==> config.mk <==
export PLATFORM = asap7
export DESIGN_NAME = regfile_scoreboard
export DESIGN_NICKNAME = d
export VERILOG_FILES = /design/src/rtl/regfile_scoreboard.sv
export SDC_FILE = /design/constraint.sdc
export NUM_CORES = 2
export LEC_CHECK = 0
export ABC_AREA = 1
export BUFFER_PORTS_ARGS = -buffer_cell BUFx2_ASAP7_75t_R
export CAP_MARGIN = 20
export CORE_UTILIZATION = 60
export CORNER = TC
export DETAILED_ROUTE_END_ITERATION = 12
export PLACE_DENSITY = 0.79
export REMOVE_ABC_BUFFERS = 1
export SYNTH_ARGS = -nofsm -noshare
export SYNTH_HDL_FRONTEND = slang
export SYNTH_SLANG_ARGS = --single-unit
==> constraint.sdc <==
# times in ps, capacitances in fF
create_clock -name CLK -period 310 [get_ports CLK]
set_input_delay 15.5 -clock CLK [delete_from_list [all_inputs] [get_ports CLK]]
set_output_delay 15.5 -clock CLK [all_outputs]
set_load 1 [all_outputs]
==> src/rtl/regfile_scoreboard.sv <==
// regfile_scoreboard
//   32 x 32-bit architectural register file with a per-register busy
//   scoreboard. Decode reads two operands combinationally and gets a hazard
//   flag while an operand still has an unretired writer. Issue marks the
//   destination busy. Write-back stores the result and clears the busy bit.
//
//   Optional feature: define WB_BYPASS_EN to forward write-back data to the
//   read ports in the write cycle and mask the matching pending bit.
//
// Ports
//   CLK          clock, all state updates on posedge
//   RST_N        asynchronous active-low reset (registers and busy bits -> 0)
//   rs1_en       decode uses rs1 this cycle
//   rs1_addr     rs1 index
//   rs1_data     rs1 value (combinational)
//   rs2_en       decode uses rs2 this cycle
//   rs2_addr     rs2 index
//   rs2_data     rs2 value (combinational)
//   hazard       an enabled operand is pending; decode must stall
//   issue_valid  decode issues an instruction writing issue_rd
//   issue_rd     destination of the issued instruction
//   issue_ack    issue accepted this cycle (issue_valid & ~hazard)
//   we           write-back enable
//   wr_addr      write-back destination
//   wr_data      write-back data
//   flush        clears every busy bit and drops a same-cycle issue
module regfile_scoreboard #(
    parameter int XLEN = 32,
    parameter int NREG = 32,
    parameter int AW   = 5
) (
    input  logic            CLK,
    input  logic            RST_N,
    input  logic            rs1_en,
    input  logic [AW-1:0]   rs1_addr,
    output logic [XLEN-1:0] rs1_data,
    input  logic            rs2_en,
    input  logic [AW-1:0]   rs2_addr,
    output logic [XLEN-1:0] rs2_data,
    output logic            hazard,
    input  logic            issue_valid,
    input  logic [AW-1:0]   issue_rd,
    output logic            issue_ack,
    input  logic            we,
    input  logic [AW-1:0]   wr_addr,
    input  logic [XLEN-1:0] wr_data,
    input  logic            flush
);

    logic [XLEN-1:0] regs [NREG];
    logic [NREG-1:0] busy;

    logic wr_live;
    logic rs1_pend;
    logic rs2_pend;

    // x0 is never a write target, so a write to it is not "live".
    assign wr_live = we && (wr_addr != '0);

`ifdef WB_BYPASS_EN
    logic rs1_byp;
    logic rs2_byp;

    assign rs1_byp = wr_live && (wr_addr == rs1_addr);
    assign rs2_byp = wr_live && (wr_addr == rs2_addr);

    // Forwarded operands are usable now, so their busy bit is ignored.
    always_comb begin
        rs1_data = '0;
        rs2_data = '0;
        if (rs1_addr != '0) rs1_data = rs1_byp ? wr_data : regs[rs1_addr];
        if (rs2_addr != '0) rs2_data = rs2_byp ? wr_data : regs[rs2_addr];
    end

    assign rs1_pend = busy[rs1_addr] && (rs1_addr != '0) && !rs1_byp;
    assign rs2_pend = busy[rs2_addr] && (rs2_addr != '0) && !rs2_byp;
`else
    // Without forwarding the old value is shown during the write cycle and
    // the busy bit only drops at the following posedge.
    always_comb begin
        rs1_data = '0;
        rs2_data = '0;
        if (rs1_addr != '0) rs1_data = regs[rs1_addr];
        if (rs2_addr != '0) rs2_data = regs[rs2_addr];
    end

    assign rs1_pend = busy[rs1_addr] && (rs1_addr != '0);
    assign rs2_pend = busy[rs2_addr] && (rs2_addr != '0);
`endif

    assign hazard    = (rs1_en && rs1_pend) || (rs2_en && rs2_pend);
    assign issue_ack = issue_valid && !hazard;

    always_ff @(posedge CLK or negedge RST_N) begin
        if (!RST_N) begin
            for (int i = 0; i < NREG; i++) regs[i] <= '0;
        end else if (wr_live) begin
            regs[wr_addr] <= wr_data;
        end
    end

    // Priority: flush, then issue set, then write-back clear. The issue
    // assignment comes last so it overrides a clear of the same register,
    // recording the newer writer.
    always_ff @(posedge CLK or negedge RST_N) begin
        if (!RST_N) begin
            busy <= '0;
        end else if (flush) begin
            busy <= '0;
        end else begin
            if (wr_live) busy[wr_addr] <= 1'b0;
            if (issue_ack && (issue_rd != '0)) busy[issue_rd] <= 1'b1;
        end
    end

endmodule

==> key figures <==
Critical path
  • Reg2reg path depth: 13
  • Element type at the critical path start: flop
  • Worst R2R Start: busy[16]
  • CP max FO: 2
  • Critical Path RT: between 200 and 300 ps
  • Setup crit end: issue_ack
  • CP Class: flop to primary output
  • Worst R2R Setup Slack: -32 ps
  • Arrival time worst endpoint: roughly 370 ps
  • Worst setup path start: busy[4]
  • Worst setup EP type: primary output
  • Worst flop-to-flop path endpoint: busy[5]

Global routing
  • Number of global-route vias before repair: 66,070
  • Tot GR Track Use: 0.1994
  • Largest net degree at the start of global routing: 105
  • Global-route wire length before repair: 41,530 um
  • Remaining Overflow, GRT: 0

Yosys
  • #FFs+latches synth: 1,024
  • Post-synth top cells: AO21x1, DFFASRHQNx1, NOR2x1
  • Ys async rst share: 1.000
  • Synth unique cells: 32
  • Synth Instances: 7,007
  • Avg Synthesized Cell Area: 0.1322 um^2
  • Top-area cell type share of the netlist area: 0.4190
  • Synth Flop Type: DFFASRHQNx1
  • Most frequent cell after synthesis: AO21x1
  • Yosys warning count: 1
  • Synth top area cells: DFFASRHQNx1, AO21x1, OA21x2, NOR2x1, NAND2x1
  • Sequential fraction of the synthesis area: 0.4190
  • Synth Cell Area: roughly 900 um^2
  • Cell taking the most area after synthesis: DFFASRHQNx1

STA
  • Hold WS: ~6.4 ps
  • Worst-Margin Slew: about 300 ps
  • Final Worst Setup Slack: -72.13 ps
  • RSZ-0062 raised after global routing: yes
  • Fmax: roughly 2600 MHz
  • Hold Fails Final Rpt: 0
  • Final Max Tran Viols: 0
  • Final setup viols: 97
  • Minimum clock period: about 380 ps
  • Period utilization: 1.233
  • Slew Limit Headroom: 0.06007
  • Clock Skew: ~12 ps

Clock tree
  • CTS sink count: 1,024
  • Clk Latency, worst-skew pair: 116 ps
  • CTS Buf Count: 57
  • TritonCTS clock tree: done
  • CTS max path bufs: 3
  • Clk Tree Root Cell: BUFx8
  • H-tree Lvls: 2
  • Worst-path clk slew: 19 ps

Power
  • Tot Pwr: roughly 0.011 W
  • Peak VDD IR: 6.864 mV
  • PwrDens: 10,520 nW/um^2
  • Static leakage: around 750 nW

Floorplan
  • Die Footprint: 1705 um^2
  • IO Pins: about 130
  • Rows: roughly 150
  • Die height: 41.29 um
  • Chip Width: 41.29 um
  • Core area: ~1500 um^2
  • Initial Util: 0.6027

Placement
  • Placer Congestion: roughly 0.63
  • Dpl hpwl: 18,380 um
  • Cell Area, Placed: approximately 1000 um^2
  • Port Buffer Count: approximately 120
  • Placed Instances: around 8,300
  • Worst slack, placed: -12.16 ps

Flow run
  • Number of max-cap violations: 0

Routing
  • Vias per cell: 8.869
  • TritonRoute pass-1 iters: 6
  • Routed Antenna Nets: 0
  • Remaining DRCs: 0
  • WL final: between 20,000 and 30,000 um
  • DRT iter0 DRCs: roughly 2,800
  • Drt wl/cell: about 3.4 um
  • Routed via count: just under 80,000

Min path
  • Hold depth: 5
  • HP Class: primary input to flop
  • Startpoint of the worst hold path: wr_data[27]

Finish
  • Diodes inserted: 0
  • Ratio of cells with drive above 1 in the final layout: 0.2414
  • Nets: approximately 8,400
  • Design area: roughly 1100 um^2
  • Syn-to-layout area delta: 14.11%
  • Non-Filler Instances: roughly 8,700

Outcome
  • Status: finished with violations
  • Failing checks: negative setup slack
-- cell type report --
cell class | count | area [um^2]
inverters | 724 | 32.31
tie cells | 1024 | 44.79
clock inverters | 20 | 2.070
flip-flops and latches | 1024 | 388.2
multi-input cells | 4574 | 459.4
well taps | 363 | 10.59
clock buffers | 88 | 23.53
repair buffers | 927 | 96.14
fillers | 7680 | 479.9
-- through the flow --
step                TNS (ps)    util
detailed placement    -479.6  0.6503
global route           -4864  0.6878
global placement      -537.5  0.6503
CTS                    -3497  0.6837
finish                 -3839  0.6878
floorplan            -218157       -
-- how the worst min path moves through the flow --
stage                      endpoint  slack, ps
final                     regs[827]          6
after detailed placement  regs[136]         28
after global routing      regs[545]          3
after floorplan             busy[0]         -6
after CTS                   regs[3]        0.3
after global placement    regs[104]         28
-- power by group --
| group | switching (W) | internal, W |
|---|---|---|
| combinational | 0.00174 | 0.00165 |
| sequential | 0.000469 | 0.00415 |
| clock | 0.00148 | 0.00162 |
| total | 0.00369 | 0.00743 |
-- cells by family (layout without fill, tap and decap cells) --
| logic type | count (synthesis) | count (layout) | share of synthesized area |
|---|---|---|---|
| compound gates | 3012 | 3012 | 0.3410 |
| simple gates | 1562 | 1562 | 0.1507 |
| buf+inv | 1408 | 1759 | 0.08924 |
| flops | 1024 | 1024 | 0.4190 |
| other cells | 1 | 1024 | 0.00004722 |
-- metal layers --
layer / vias to the layer above / track usage / wire (um)
M4: 857 / 0.08969 / 6904
M1: 25420 / - / -
M5: 27 / 0.03848 / 960
M6: 4 / 0 / 27
M3: 9617 / 0.4010 / 13970
M2: 41620 / 0.4537 / 7443
M7: - / 0.0003885 / 7
-- flip-flops by register name, indices dropped and copies added, names as in the netlist --
name  flops
busy     32
regs    992
-- cell usage in the layout (no fill, tap or decap), types with 83 or more instances in the layout --
master | Yosys | routed
OAI21x1 | 99 | 99
DFFASRHQNx1 | 1024 | 1024
OA21x2 | 752 | 752
OA211x2 | 134 | 134
NOR2x1 | 795 | 795
AOI21x1 | 182 | 182
AND3x1 | 83 | 83
NAND2x1 | 596 | 596
AO221x1 | 315 | 315
AO21x1 | 1370 | 1370
INVx1 | 717 | 698
TIEHIx1 | 1 | 1024
BUFx2 | 643 | 262
BUFx6f | 7 | 206
BUFx3 | 34 | 424
-- worst max-delay path, cell delays in order (launching register included) --
cell and delay, ps:
DFFASRHQNx1 70, INVx1 24, NAND2x1 14, NAND2x1 14, OAI21x1 11, OAI21x1 15
NOR2x1 14, NOR2x1 24, NOR3x2 21, BUFx6f 24, BUFx6f 17
-- timing repair --
action | in CTS | in global routing
endpoints found under the setup margin | 66 | 97
setup buffers | 102 | 20
pin swaps | 118 | 75
hold endpoints to repair | 1515 | 0
hold buffers | 212 | 0
gates resized for setup | 82 | 44
(Power assumes the default switching activity.)
